## config.mk

```make
export PLATFORM = asap7
export DESIGN_NAME = adjust_pulse_router
export DESIGN_NICKNAME = d
export VERILOG_FILES = /design/src/rtl/adjust_pulse_router.sv
export SDC_FILE = /design/constraint.sdc
export NUM_CORES = 1
export LEC_CHECK = 0
export BUFFER_PORTS_ARGS = -buffer_cell BUFx2_ASAP7_75t_R
export CAP_MARGIN = 20
export CORE_MARGIN = 1
export CORE_UTILIZATION = 55
export CORNER = BC
export CTS_CLUSTER_SIZE = 10
export DETAILED_ROUTE_END_ITERATION = 10
export PLACE_DENSITY = 0.75
export SLEW_MARGIN = 15
export SYNTH_ARGS = -nofsm -noshare
export SYNTH_HDL_FRONTEND = slang
export SYNTH_SLANG_ARGS = --single-unit
```

## constraint.sdc

```tcl
# times in ps, capacitances in fF
create_clock -name CLK -period 390 [get_ports CLK]
set_clock_uncertainty 20 [all_clocks]
set_input_delay 39 -clock CLK [delete_from_list [all_inputs] [get_ports CLK]]
set_output_delay 39 -clock CLK [all_outputs]
set_load 1 [all_outputs]
```

## src/rtl/adjust_pulse_router.sv

```systemverilog
// ============================================================================
// Module      : adjust_pulse_router
// Description : Steers the clear and increment front-panel buttons to one of
//               N_CH time/alarm channels as one-cycle one-hot pulses, with
//               button synchronisation, select latching, increment
//               auto-repeat and clear-priority lockout.
// Revision    : 1.0 - initial release
// ============================================================================
`default_nettype none

module adjust_pulse_router #(
    parameter int N_CH          = 4,
    parameter int SEL_W         = 2,
    parameter int HOLD_CYCLES   = 25000000,
    parameter int REPEAT_CYCLES = 5000000,
    parameter int CNT_W         = 25
) (
    input  logic             CLK,
    input  logic             RESET,
    input  logic             CLR_BTN,
    input  logic             INC_BTN,
    input  logic [SEL_W-1:0] SEL,
    output logic [N_CH-1:0]  CLR,
    output logic [N_CH-1:0]  INC,
    output logic [SEL_W-1:0] ACTIVE_SEL,
    output logic             BUSY
);

    typedef enum logic [1:0] {
        ST_IDLE      = 2'd0,
        ST_HOLD_WAIT = 2'd1,
        ST_REPEAT    = 2'd2,
        ST_LOCKOUT   = 2'd3
    } state_t;

    localparam logic [CNT_W-1:0] C_HOLD_LAST   = CNT_W'(HOLD_CYCLES - 1);
    localparam logic [CNT_W-1:0] C_REPEAT_LAST = CNT_W'(REPEAT_CYCLES - 1);

    // Bit 0 carries the clear button, bit 1 the increment button.
    logic [1:0]       r_sync1_q, r_sync2_q, r_sync3_q, r_edge_q, r_arm_q;
    logic [1:0]       w_sync1_d, w_sync2_d, w_sync3_d, w_edge_d, w_arm_d;
    logic             r_settled_q, w_settled_d;

    state_t           r_state_q, w_state_d;
    logic [CNT_W-1:0] r_timer_q, w_timer_d;
    logic [N_CH-1:0]  r_clr_q, w_clr_d;
    logic [N_CH-1:0]  r_inc_q, w_inc_d;
    logic [SEL_W-1:0] r_active_sel_q, w_active_sel_d;

    logic [N_CH-1:0]  w_sel_dec, w_act_dec;

    // One-hot channel decode; an out-of-range select decodes to all zeros.
    function automatic logic [N_CH-1:0] decode(input logic [SEL_W-1:0] s);
        logic [N_CH-1:0] v;
        v = '0;
        for (int i = 0; i < N_CH; i++) begin
            if (s == SEL_W'(i)) v[i] = 1'b1;
        end
        return v;
    endfunction

    // Synchroniser chain, history flop and registered rising-edge detect.
    // A button is only armed once it has been seen released after reset, so a
    // button still held through reset cannot masquerade as a fresh press.
    always_comb begin
        w_sync1_d   = {INC_BTN, CLR_BTN};
        w_sync2_d   = r_sync1_q;
        w_sync3_d   = r_sync2_q;
        w_settled_d = 1'b1;
        w_arm_d     = r_arm_q | ({2{r_settled_q}} & ~r_sync1_q);
        w_edge_d    = r_sync2_q & ~r_sync3_q & r_arm_q;
    end

    // Front-end registers.
    always_ff @(posedge CLK) begin
        if (RESET) begin
            r_sync1_q   <= '0;
            r_sync2_q   <= '0;
            r_sync3_q   <= '0;
            r_edge_q    <= '0;
            r_arm_q     <= '0;
            r_settled_q <= 1'b0;
        end else begin
            r_sync1_q   <= w_sync1_d;
            r_sync2_q   <= w_sync2_d;
            r_sync3_q   <= w_sync3_d;
            r_edge_q    <= w_edge_d;
            r_arm_q     <= w_arm_d;
            r_settled_q <= w_settled_d;
        end
    end

    // Next-state, timer and pulse decisions; clear always beats increment.
    always_comb begin
        w_state_d      = r_state_q;
        w_timer_d      = r_timer_q;
        w_clr_d        = '0;
        w_inc_d        = '0;
        w_active_sel_d = r_active_sel_q;
        w_sel_dec      = decode(SEL);
        w_act_dec      = decode(r_active_sel_q);
        case (r_state_q)
            ST_IDLE: begin
                if (r_edge_q[0]) begin
                    w_clr_d        = w_sel_dec;
                    w_active_sel_d = SEL;
                    w_state_d      = ST_LOCKOUT;
                end else if (r_edge_q[1]) begin
                    w_inc_d        = w_sel_dec;
                    w_active_sel_d = SEL;
                    w_timer_d      = '0;
                    w_state_d      = ST_HOLD_WAIT;
                end
            end
            ST_HOLD_WAIT, ST_REPEAT: begin
                if (r_edge_q[0]) begin
                    w_clr_d   = w_act_dec;
                    w_timer_d = '0;
                    w_state_d = ST_LOCKOUT;
                end else if (!r_sync3_q[1]) begin
                    w_timer_d = '0;
                    w_state_d = ST_IDLE;
                end else if (r_timer_q == ((r_state_q == ST_HOLD_WAIT) ? C_HOLD_LAST
                                                                        : C_REPEAT_LAST)) begin
                    w_inc_d   = w_act_dec;
                    w_timer_d = '0;
                    w_state_d = ST_REPEAT;
                end else begin
                    w_timer_d = r_timer_q + 1'b1;
                end
            end
            ST_LOCKOUT: begin
                if (r_sync3_q == 2'b00) w_state_d = ST_IDLE;
            end
            default: w_state_d = ST_IDLE;
        endcase
    end

    // FSM state, timer and registered outputs.
    always_ff @(posedge CLK) begin
        if (RESET) begin
            r_state_q      <= ST_IDLE;
            r_timer_q      <= '0;
            r_clr_q        <= '0;
            r_inc_q        <= '0;
            r_active_sel_q <= '0;
        end else begin
            r_state_q      <= w_state_d;
            r_timer_q      <= w_timer_d;
            r_clr_q        <= w_clr_d;
            r_inc_q        <= w_inc_d;
            r_active_sel_q <= w_active_sel_d;
        end
    end

    assign CLR        = r_clr_q;
    assign INC        = r_inc_q;
    assign ACTIVE_SEL = r_active_sel_q;
    assign BUSY       = (r_state_q != ST_IDLE);

endmodule

`default_nettype wire

```

Yosys cells after proc, flatten, opt, wreduce, memory -nomap -nowiden --
Cells that the tools add are included. W data, S select, Z words.
Storage, ports and cells: register bits after elaboration 48, input bits 6, output and inout port bits 11, logic and storage cells 78
Cells by class: add/sub/neg operators 1, equality and inequality tests 15, multiplexer cells 34, bitwise operators 6, reduce and logical (&&, ||, !) cells 11
Operator list (count):
- $mux W25 | 6
- $pmux W25 S2 | 1
- $mux W4 | 7
- $add A25 B1 Y25 const B | 1
- $eq A25 B25 Y1 | 1
- $mux W2 | 8
- $pmux W4 S2 | 2
- $eq A2 B2 Y1 const B | 6
- $mux W1 | 9
- $logic_not A2 Y1 | 4
- $and A2 B2 Y2 | 3
- $eq A2 B1 Y1 const B | 3
- $ne A2 B2 Y1 const B | 3
- $pmux W2 S3 | 1
- $reduce_and A3 Y1 | 2
- $reduce_bool A2 Y1 | 3
- $ne A4 B4 Y1 const B | 1
- $not A2 Y2 | 2
- $ne A3 B3 Y1 const B | 1
- $or A2 B2 Y2 | 1
- $reduce_and A2 Y1 | 1
- $reduce_or A2 Y1 | 1

Depth between registers and ports, before layout --
Gate-level depths: netlist (run 1).
depth in word-level cells 7, depth in mapped cells 8, depth with buffers taken out 6

Least setup slack after synthesis (run 1) --
No wires, ideal clock.
path type register -> register, start point register r_timer_q[3], end point register r_timer_q[11], library setup time 15.2 ps, arrival 227.9 ps, required time 354.8 ps, slack 126.9 ps, cell stages (with the launch flop) 8, buffers on the path 1, clock period less this slack 263.1 ps, cells stage by stage DFFHQNx1 -> OR5x1 -> OR2x2 -> OR4x2 -> BUFx6f -> OR4x1 -> XOR2x2 -> AND3x2
On the way: word-level cells in the longest chain between the ends 5, elaborated cells on any way between the ends 6, classes of those cells add/sub: 1; eq/ne: 1; mux: 4
Ends and longest elaborated chain:
- start: declaration | line 45 | logic [CNT_W-1:0] r_timer_q, w_timer_d;
- start signal: assignment | line 149 | r_timer_q <= w_timer_d;
- $add A25 B1 Y25 / $eq A25 B25 Y1 (equally long branches) | line 129, 123
- $mux W25 * | line 123 | end else if (r_timer_q == ((r_state_q == ST_HOLD_WAIT) ? C_HOLD_LAST
- $mux W25 * | line 120 | end else if (!r_sync3_q[1]) begin
- $mux W25 * | line 116 | if (r_edge_q[0]) begin
- $pmux W25 S2 * | line 102 | case (r_state_q)
Mark *: on every way between the ends. The rest lies on a longest branch, timed or not. A chain may end at the register's enable or synchronous reset.

Final worst setup path (run 1) --
start point register r_state_q[1], end point register r_timer_q[10]
On the way: word-level cells in the longest chain between the ends 7, elaborated cells on any way between the ends 14, classes of those cells eq/ne: 5; mux: 5; reduce/logical: 4
Ends and longest elaborated chain:
- start: declaration | line 44 | state_t r_state_q, w_state_d;
- start signal: assignment | line 148 | r_state_q <= w_state_d;
- $eq A2 B1 Y1 | line 102, 123
- $mux W25 | line 123
- $eq A25 B25 Y1 | line 123
- $mux W25 | line 123
- $mux W25 | line 120
- $mux W25 | line 116
- $pmux W25 S2 | line 102
Parallel ways exist; a longest one is shown, timed or not.

==> flow_metrics.env, run 1 <==
export IMPL_die_h_um=9.84
export IMPL_irDropWorstVdd_mv=4.34
export IMPL_grt_pass1_vias=1979
export IMPL_synth_sequential_area_ratio_pct=41.4
export IMPL_max_clock_path_buffers=2
export IMPL_combPwrFrac_pct=11.7
export IMPL_syn_cell_area_sq_um=33.8
export IMPL_power_density_nw_per_um2=9800
export IMPL_final_nets=275
export IMPL_drv_cap=0
export IMPL_final_layout_size_suffix_gt1_share_pct=31.5
export IMPL_nFillCells=296
export IMPL_ys_types=33
export IMPL_vias_per_cell=6.83
export IMPL_start_util_pct=57.5
export IMPL_swShare_pct=27.3
export IMPL_min_delay_path_depth=2
export IMPL_clock_sinks=48
export IMPL_yosysMostFrequentCell="DFFHQNx1"
export IMPL_num_rows=28
export IMPL_first_iter_violations=72
export IMPL_synth_nets=258
export IMPL_yosysWarningCount=1
export IMPL_antenna_cells=0
export IMPL_h_tree_depth=2
export IMPL_synthCells=252
export IMPL_syn_area_per_cell_sq_um=0.134
export IMPL_status="finished clean"
export IMPL_finalSetupViolations=0
export IMPL_core_area_sq_um=58.8
export IMPL_reg2reg_to="r_timer_q[10]$_SDFFE_PP0P_"
export IMPL_cts_made_buffers=5
export IMPL_vias=2228
export IMPL_hold_violations=0
export IMPL_die_area_sq_um=96.8
export IMPL_wl_um=519
export IMPL_synth_commonest_cells="48 x DFFHQNx1, 24 x INVx1, 18 x OR3x1"
export IMPL_worst_pin_slew_ps=165
export IMPL_maxSlewHeadroom_pct=48.4
export IMPL_reg2reg_from="r_state_q[1]$_SDFFE_PP0P_"
export IMPL_synth_top_area_share_pct=41.4
export IMPL_numPortBuffers=16
export IMPL_switchingPower_uw=98.9
export IMPL_required_ps=403
export IMPL_drt_pass1_iterations=3
export IMPL_hold_class="primary input to flip-flop"
export IMPL_synth_area_leaders="DFFHQNx1 41%, XOR2x2 6.2%, AND4x1 4.8%, OR3x1 4.7%, AND3x1 4.4%"
export IMPL_ios=17
export IMPL_hold_start="SEL[0]"
export IMPL_pwr_share_clk_pct=34.0
export IMPL_dp_cells=310
export IMPL_die_w_um=9.84
export IMPL_drc=0
export IMPL_clkTransAtPathRegs_ps=35
export IMPL_cp_end_kind="flip-flop"
export IMPL_grt_max_degree=34
export IMPL_grt_util_all_layers_pct=6.61
export IMPL_fin_util_pct=62.9
export IMPL_grt_remaining_overflow=0
export IMPL_wl_per_cell_um=1.59
export IMPL_fin_setup_tns_ps=0
export IMPL_post_route_min_period_ps=280
export IMPL_whs_endpoint="ACTIVE_SEL[0]$_SDFFE_PP0P_"
export IMPL_arrival_ps=293
export IMPL_hpwl_um=354
export IMPL_place_congestion=0.572
export IMPL_yosysTopAreaCell="DFFHQNx1"
export IMPL_sequentialPowerShare_pct=54.3
export IMPL_root_buffer="BUFx2"
export IMPL_r2r_slack_ps=110
export IMPL_fmax_mhz=3570
export IMPL_cp_max_fo=25
export IMPL_drv_slew=0
export IMPL_ys_ff_latch=48
export IMPL_total_power_uw=362
export IMPL_drtAntennaViolNets=0
export IMPL_rsz0062_at_grt="no"
export IMPL_grt_pass1_wl_um=853
export IMPL_async_flop_share_pct=0
export IMPL_synth_top_flop_cell="DFFHQNx1"
export IMPL_r2r_cells=6
export IMPL_leakagePower_uw=0.0222
export IMPL_layout_cells_non_filler=326
export IMPL_period_share_pct=71.9
export IMPL_path_class="flip-flop to flip-flop"
export IMPL_internal_power_uw=264
export IMPL_worstSetupStartpointType="flip-flop"
export IMPL_syn2layout_area_growth_pct=9.45
export IMPL_cts_tree="done"
export IMPL_worstSkewPairLatency_ps=43
[what timing repair did]
action / in CTS / in global routing
gates resized for setup: 0 / 0
endpoints found under the setup margin: 0 / 0
endpoints found under the hold margin: 7 / 1
setup buffers: 0 / 0
hold buffers: 7 / 1
[registers in the layout, indices dropped and copies added (netlist names)]
| register | count |
|---|---|
| ACTIVE_SEL | 2 |
| CLR | 4 |
| INC | 4 |
| r_arm_q | 2 |
| r_edge_q | 2 |
| r_settled_q | 1 |
| r_state_q | 2 |
| r_sync1_q | 2 |
| r_sync2_q | 2 |
| r_sync3_q | 2 |
| r_timer_q | 25 |
[how the worst max path moves through the flow]
stage / start / to / slack (ps) / cells past startpoint
final: r_state_q[1]$_SDFFE_PP0P_ / r_timer_q[10]$_SDFFE_PP0P_ / 110 / 6
after global routing: r_state_q[1]$_SDFFE_PP0P_ / r_timer_q[10]$_SDFFE_PP0P_ / 101 / 6
after CTS: r_state_q[1]$_SDFFE_PP0P_ / r_timer_q[10]$_SDFFE_PP0P_ / 109 / 6
after detailed placement: r_state_q[1]$_SDFFE_PP0P_ / r_timer_q[10]$_SDFFE_PP0P_ / 113 / 6
after global placement: r_state_q[1]$_SDFFE_PP0P_ / r_timer_q[10]$_SDFFE_PP0P_ / 116 / 6
after floorplan: r_timer_q[3]$_SDFFE_PP0P_ / r_timer_q[11]$_SDFFE_PP0P_ / 127 / 7
[power groups by stage]
stage | Combinational, uW | Clock, uW | Sequential, uW
detailed placement | 40.6 | 0 | 204
floorplan | 42.3 | 0 | 200
global route | 44.3 | 128 | 197
finish | 42.5 | 123 | 197
global placement | 40.6 | 0 | 204
CTS | 42.2 | 124 | 197
[layout make-up]
| type | instances | area [sq um] | area share [%] |
|---|---|---|---|
| Clock buffer | 6 | 0.802 | 2.17 |
| Clock inverter | 2 | 0.190 | 0.513 |
| Inverter | 25 | 1.11 | 3.00 |
| Multi-Input combinational cell | 165 | 17.5 | 47.3 |
| Sequential cell | 48 | 14.0 | 37.9 |
| Tap cell | 56 | 1.63 | 4.42 |
| Timing Repair Buffer | 24 | 1.75 | 4.73 |
[cells in the final DEF (no fill, tap or decap), types with 5 or more instances in the layout]
cell      instances
NAND2x1          10
DFFHQNx1         48
OA21x2            5
AND3x1           17
OR4x1            14
XOR2x2           13
OR5x1             6
OAI21x1           9
AND4x1           16
BUFx2            29
AND2x2            9
OR3x1            18
OR2x2             9
INVx1            24
NOR2x1           11
[logic make-up after synthesis]
family | synth area share, %
buffers and inverters | 6.78
XOR/XNOR | 7.64
AO/OA/AOI/OAI | 10.6
flip-flops | 41.4
AND/OR/NAND/NOR | 33.5
[metal layers]
| metal | vias up | routed length [um] | share of wire, % | GRT usage [%] |
|---|---|---|---|---|
| M7 | - | 0 | 0 | 0 |
| M2 | 1177 | 211 | 41 | 15.8 |
| M1 | 916 | - | - | - |
| M3 | 118 | 251 | 48 | 12.7 |
| M4 | 17 | 46 | 8.9 | 2.08 |
| M5 | 0 | 9 | 1.7 | 1.73 |
| M6 | 0 | 0 | 0 | 0 |
[critical path: stages (launching register included)]
cell and delay (ps):
DFFHQNx1 64, INVx2 18, OR4x1 14, OR5x1 20
AOI211x1 28, OAI21x1 64, AND4x2 41
[through the flow]
step                      cell area (sq um)  hold WS, ps  setup WS (ps)
after CTS                              36.9        0.626            109
after floorplan                        33.8         14.3            127
after global routing                   37.0        0.415            101
after detailed placement               35.4         14.9            113
after global placement                 35.4         14.7            116
final                                  37.0         1.70            110
No activity file was read; power rests on OpenSTA's default activity.
==> run 2: changes to the inputs <==
==> constraint.sdc (replaced) <==
# times in ps, capacitances in fF
create_clock -name CLK -period 290 [get_ports CLK]
set_clock_uncertainty 20 [all_clocks]
set_input_delay 29 -clock CLK [delete_from_list [all_inputs] [get_ports CLK]]
set_output_delay 29 -clock CLK [all_outputs]
set_load 1 [all_outputs]
==> flow_metrics.env, run 2 (same netlist as run 1, synthesis figures left out) <==
export IMPL_status="finished clean"
export IMPL_numPortBuffers=16
export IMPL_leakagePower_uw=0.0226
export IMPL_grt_max_degree=26
export IMPL_rsz0062_at_grt="no"
export IMPL_grt_pass1_vias=2079
export IMPL_place_congestion=0.569
export IMPL_ios=17
export IMPL_first_iter_violations=62
export IMPL_max_clock_path_buffers=2
export IMPL_drc=0
export IMPL_gr_usage_m2_pct=15.9
export IMPL_post_route_min_period_ps=269
export IMPL_syn2layout_area_growth_pct=10.4
export IMPL_grt_util_m3_pct=13.7
export IMPL_fin_area_sq_um=37.3
export IMPL_final_nets=282
export IMPL_core_area_sq_um=58.8
export IMPL_power_density_nw_per_um2=12000
export IMPL_die_h_um=9.84
export IMPL_drv_slew=0
export IMPL_period_share_pct=92.9
export IMPL_largest_register_ffs=25
export IMPL_layout_cells_non_filler=333
export IMPL_grt_busiest_layer="M2"
export IMPL_start_util_pct=57.5
export IMPL_wl_per_cell_um=1.61
export IMPL_vias_per_cell=6.78
export IMPL_dp_cells=315
export IMPL_clkTransAtPathRegs_ps=35
export IMPL_place_area_sq_um=35.9
export IMPL_worst_pin_slew_ps=85.8
export IMPL_grt_pass1_wl_um=889
export IMPL_maxSlewHeadroom_pct=73.2
export IMPL_wl_um=536
export IMPL_finalSetupViolations=0
export IMPL_final_layout_size_suffix_gt1_share_pct=33.2
export IMPL_path_class="flip-flop to flip-flop"
export IMPL_required_ps=303
export IMPL_drt_pass1_iterations=3
export IMPL_antenna_cells=0
export IMPL_fin_setup_tns_ps=0
export IMPL_final_cell_mix="48 x DFFHQNx1, 31 x BUFx2, 24 x INVx1, 18 x OR3x1, 17 x AND3x1"
export IMPL_hold_class="primary input to flip-flop"
export IMPL_worstSkewPairLatency_ps=43
export IMPL_drtAntennaViolNets=0
export IMPL_cp_max_fo=15
export IMPL_worstSetupStartpointType="flip-flop"
export IMPL_cts_tree="done"
export IMPL_irDropWorstVdd_mv=2.71
export IMPL_cts_made_buffers=5
export IMPL_die_area_sq_um=96.8
export IMPL_m4_usage_pct=2.08
export IMPL_root_buffer="BUFx2"
export IMPL_vias=2259
export IMPL_top_register="r_timer_q"
export IMPL_grt_util_all_layers_pct=6.96
export IMPL_hold_violations=0
export IMPL_hpwl_um=373
export IMPL_num_rows=28
export IMPL_total_power_uw=449
export IMPL_drv_cap=0
export IMPL_grt_remaining_overflow=0
export IMPL_clock_sinks=48
export IMPL_arrival_ps=282
export IMPL_fmax_mhz=3710
export IMPL_cp_end_kind="flip-flop"
export IMPL_die_w_um=9.84
export IMPL_h_tree_depth=2
export IMPL_layout_commonest_cell="DFFHQNx1"
export IMPL_fin_util_pct=63.4
export IMPL_nFillCells=306
[run 2: final timing paths]
path | start | to | slack [ps] | depth (start not counted)
max | r_timer_q[3]$_SDFFE_PP0P_ | r_timer_q[23]$_SDFFE_PP0P_ | 21 | 6
min | RESET | r_sync2_q[0]$_SDFF_PP0_ | 4 | 4
max reg2reg | r_timer_q[3]$_SDFFE_PP0P_ | r_timer_q[23]$_SDFFE_PP0P_ | 21 | 6
min reg2reg | r_sync2_q[0]$_SDFF_PP0_ | r_sync3_q[0]$_SDFF_PP0_ | 17 | 1
[run 2: critical path: stages (launching register included)]
cell and delay, ps:
DFFHQNx1 49, OR5x1 37, OR2x2 21, OR4x2 49, OR5x1 38, XOR2x2 25
AND3x1 17
[run 2: stage by stage]
stage	worst slack (ps)	hold WS, ps
after floorplan	26.9	11.2
after global placement	26.4	14.5
after detailed placement	23.6	15.0
after CTS	23.3	2.43
after global routing	16.1	2.42
final	20.7	3.85
[run 2: final cells by class]
type                       instances  area [sq um]  share of cell area, %
clock buffer                       6         0.481                   1.29
tap                               56          1.63                   4.38
inverter                          25          1.11                   2.97
sequential                        48          14.0                   37.5
clock inverter                     2         0.175                  0.469
timing repair buffer              31          2.39                   6.41
multi-input combinational        165          17.5                   46.9
[run 2: what timing repair did]
action | in CTS | in global routing
endpoints found under the hold margin | 15 | 0
resized for setup | 0 | 0
endpoints found under the setup margin | 0 | 0
setup buffers | 0 | 0
hold buffers | 10 | 0
[run 2: power by group]
part	internal (uW)	switching, uW	total (uW)
Combinational	25.6	35.5	61.1
Clock	37.2	86.1	123
Sequential	256	7.89	264
Total	319	129	449
[run 2: routing by layer]
metal	vias up	wire, um
M7	-	0
M6	0	0
M5	0	13
M4	18	40
M3	105	262
M2	1206	218
M1	930	-
==> run 3: changes to the inputs <==
--- a/config.mk
+++ b/config.mk
@@ -5,6 +5,7 @@
 export SDC_FILE = /design/constraint.sdc
 export NUM_CORES = 1
 export LEC_CHECK = 0
+export ABC_AREA = 1
 export BUFFER_PORTS_ARGS = -buffer_cell BUFx2_ASAP7_75t_R
 export CAP_MARGIN = 20
 export CORE_MARGIN = 1
==> constraint.sdc (replaced) <==
# times in ps, capacitances in fF
create_clock -name CLK -period 270 [get_ports CLK]
set_clock_uncertainty 20 [all_clocks]
set_input_delay 27 -clock CLK [delete_from_list [all_inputs] [get_ports CLK]]
set_output_delay 27 -clock CLK [all_outputs]
set_load 1 [all_outputs]
==> flow_metrics.env, run 3 <==
export IMPL_arrival_ps=265
export IMPL_critPathTopFamily="flip-flops"
export IMPL_fmax_mhz=3970
export IMPL_drtAntennaViolNets=0
export IMPL_grt_max_degree=19
export IMPL_post_route_min_period_ps=252
export IMPL_hpwl_um=531
export IMPL_synth_nets=362
export IMPL_syn2layout_area_growth_pct=9.01
export IMPL_whs_endpoint="INC[1]$_SDFF_PP0_"
export IMPL_grt_util_all_layers_pct=7.15
export IMPL_syn_cell_area_sq_um=45.0
export IMPL_vias=2706
export IMPL_drv_cap=0
export IMPL_worst_pin_slew_ps=73.1
export IMPL_final_cell_mix="51 x NOR2x1, 50 x INVx1, 48 x DFFHQNx1, 42 x NAND2x1, 34 x BUFx2"
export IMPL_min_delay_path_depth=4
export IMPL_largest_register_ffs=25
export IMPL_async_flop_share_pct=0
export IMPL_synthCells=356
export IMPL_drc=0
export IMPL_crit_path_cell_trace="INVx4 -> NOR2x2 -> NAND3x1 -> NOR2x1 -> NOR2x1 -> OAI21x1 -> AO21x1 -> BUFx6f -> NOR2x1"
export IMPL_maxSlewHeadroom_pct=77.2
export IMPL_ios=17
export IMPL_startpoint="r_state_q[1]$_SDFFE_PP0P_"
export IMPL_hold_violations=0
export IMPL_multi_input_area_sq_um=26.8
export IMPL_rsz0062_at_grt="no"
export IMPL_clock_sinks=48
export IMPL_synth_top_flop_cell="DFFHQNx1"
export IMPL_nFillCells=452
export IMPL_drv_slew=0
export IMPL_root_buffer="BUFx2"
export IMPL_cts_made_buffers=5
export IMPL_synth_area_leaders="DFFHQNx1 31%, NOR2x1 9.9%, NAND2x1 8.2%, NOR2x2 7.8%, NAND3x1 5.7%"
export IMPL_irDropWorstVdd_mv=6.88
export IMPL_leakagePower_uw=0.0287
export IMPL_required_ps=283
export IMPL_cts_tree="done"
export IMPL_cp_max_fo=18
export IMPL_reg2reg_to="r_timer_q[17]$_SDFFE_PP0P_"
export IMPL_layout_commonest_cell="NOR2x1"
export IMPL_cp_end_kind="flip-flop"
export IMPL_yosysTopAreaCell="DFFHQNx1"
export IMPL_max_clock_path_buffers=2
export IMPL_die_h_um=11.0
export IMPL_synth_top_area_share_pct=31.1
export IMPL_final_layout_size_suffix_gt1_share_pct=31.0
export IMPL_core_area_sq_um=80.4
export IMPL_path_class="flip-flop to flip-flop"
export IMPL_place_congestion=0.604
export IMPL_yosysMostFrequentCell="NOR2x1"
export IMPL_num_rows=33
export IMPL_ys_types=32
export IMPL_die_area_sq_um=122
export IMPL_r2r_slack_ps=18
export IMPL_wl_m3_um=323
export IMPL_clkTransAtPathRegs_ps=40
export IMPL_register_area_sq_um=14.0
export IMPL_wl_per_cell_um=1.49
export IMPL_total_power_uw=767
export IMPL_synth_sequential_area_ratio_pct=31.1
export IMPL_worstSetupStartpointType="flip-flop"
export IMPL_ys_ff_latch=48
export IMPL_period_share_pct=93.4
export IMPL_syn_area_per_cell_sq_um=0.126
export IMPL_hold_class="primary input to flip-flop"
export IMPL_antenna_cells=0
export IMPL_hold_start="SEL[1]"
export IMPL_route_m4_wl_um=42
export IMPL_finalSetupViolations=0
export IMPL_reg2reg_from="r_state_q[1]$_SDFFE_PP0P_"
export IMPL_yosysWarningCount=1
export IMPL_wl_um=674
export IMPL_synth_commonest_cells="51 x NOR2x1, 50 x INVx1, 48 x DFFHQNx1"
export IMPL_top_register="r_timer_q"
export IMPL_power_density_nw_per_um2=15600
export IMPL_fin_setup_tns_ps=0
export IMPL_numPortBuffers=16
export IMPL_start_util_pct=56.0
export IMPL_grt_pass1_wl_um=1150
export IMPL_die_w_um=11.0
export IMPL_drt_m2_wl_um=293
export IMPL_max_stage_delay_ps=71
export IMPL_worstSkewPairLatency_ps=45
export IMPL_status="finished clean"
export IMPL_first_iter_violations=38
export IMPL_r2r_cells=9
export IMPL_vias_per_cell=5.97
export IMPL_cp_num_buf_inv=2
export IMPL_grt_remaining_overflow=0
export IMPL_grt_pass1_vias=2562
export IMPL_cp_common_cell="NOR2x1"
export IMPL_drt_pass1_iterations=3
export IMPL_critical_path_slowest_cell="DFFHQNx1"
export IMPL_final_nets=392
export IMPL_h_tree_depth=2
run 3: cell types whose count changed in the layout (fill, tap and decap cells not counted), sizes merged, moves of 6 or more:
cell,change
AOI21,+7
AND2,+12
NAND2,+33
OR3,-18
NAND3,+16
NOR2,+63
AND3,-6
OR4,-13
INV,+30
OR2,-9
AND4,-10
run 3: where the power goes:
| group | leakage, uW | switching, uW | total (uW) | internal, uW |
|---|---|---|---|---|
| combinational | 0.0200 | 190 | 274 | 83.3 |
| sequential | 0.00787 | 22.2 | 307 | 285 |
| clock | 0.000866 | 103 | 186 | 83.3 |
| total | 0.0287 | 316 | 767 | 451 |
run 3: kinds of logic after synthesis:
kind of cell / synth area share (%)
simple gates: 44.4
buf+inv: 9.40
flops: 31.1
compound gates: 8.26
xor+xnor: 6.84
run 3: per-layer routing:
layer / global-route usage, % / up-vias / share of wire (%)
M1: - / 1170 / -
M7: 0 / - / 0
M3: 14.3 / 84 / 48
M2: 16.9 / 1436 / 43
M6: 0 / 0 / 0
M5: 1.67 / 0 / 2.1
M4: 1.84 / 16 / 6.2
run 3: worst max path at each step:
stage	end	depth (start not counted)
after floorplan	r_timer_q[0]$_SDFFE_PP0P_	10
after global placement	r_timer_q[17]$_SDFFE_PP0P_	9
after detailed placement	r_timer_q[17]$_SDFFE_PP0P_	8
after CTS	r_timer_q[17]$_SDFFE_PP0P_	9
after global routing	r_timer_q[17]$_SDFFE_PP0P_	9
final	r_timer_q[17]$_SDFFE_PP0P_	9
run 3: area by class of cell:
cell class	count	share of cell area [%]
flip-flops and latches	48	28.5
well taps	66	3.92
inverters	56	5.29
multi-input cells	242	54.6
clock inverters	2	0.892
clock buffers	6	1.63
repair buffers	33	5.14
run 3: per-stage QoR:
stage / utilization, % / cell area (sq um) / std cells / hold slack, ps / setup slack [ps]
finish: 61.0 / 49.0 / 453 / 1.26 / 17.9
global route: 61.0 / 49.0 / 453 / 1.47 / 8.71
CTS: 61.0 / 49.0 / 453 / 1.17 / 19.2
detailed placement: 58.3 / 46.9 / 432 / 14.6 / 26.5
global placement: 58.3 / 46.9 / 432 / 14.3 / 30.3
floorplan: - / 45.0 / 356 / 9.15 / 43.5
run 3: worst reg2reg max path: stages, from the launching register on:
cell	delay, ps
DFFHQNx1	71
INVx4	15
NOR2x2	14
NAND3x1	15
NOR2x1	11
NOR2x1	12
OAI21x1	15
AO21x1	24
BUFx6f	27
NOR2x1	19
run 3: repair_timing:
action / 4_1_cts / 5_1_grt
setup buffers: 0 / 0
hold endpoints to repair: 20 / 0
resized for setup: 0 / 0
hold buffers: 13 / 0
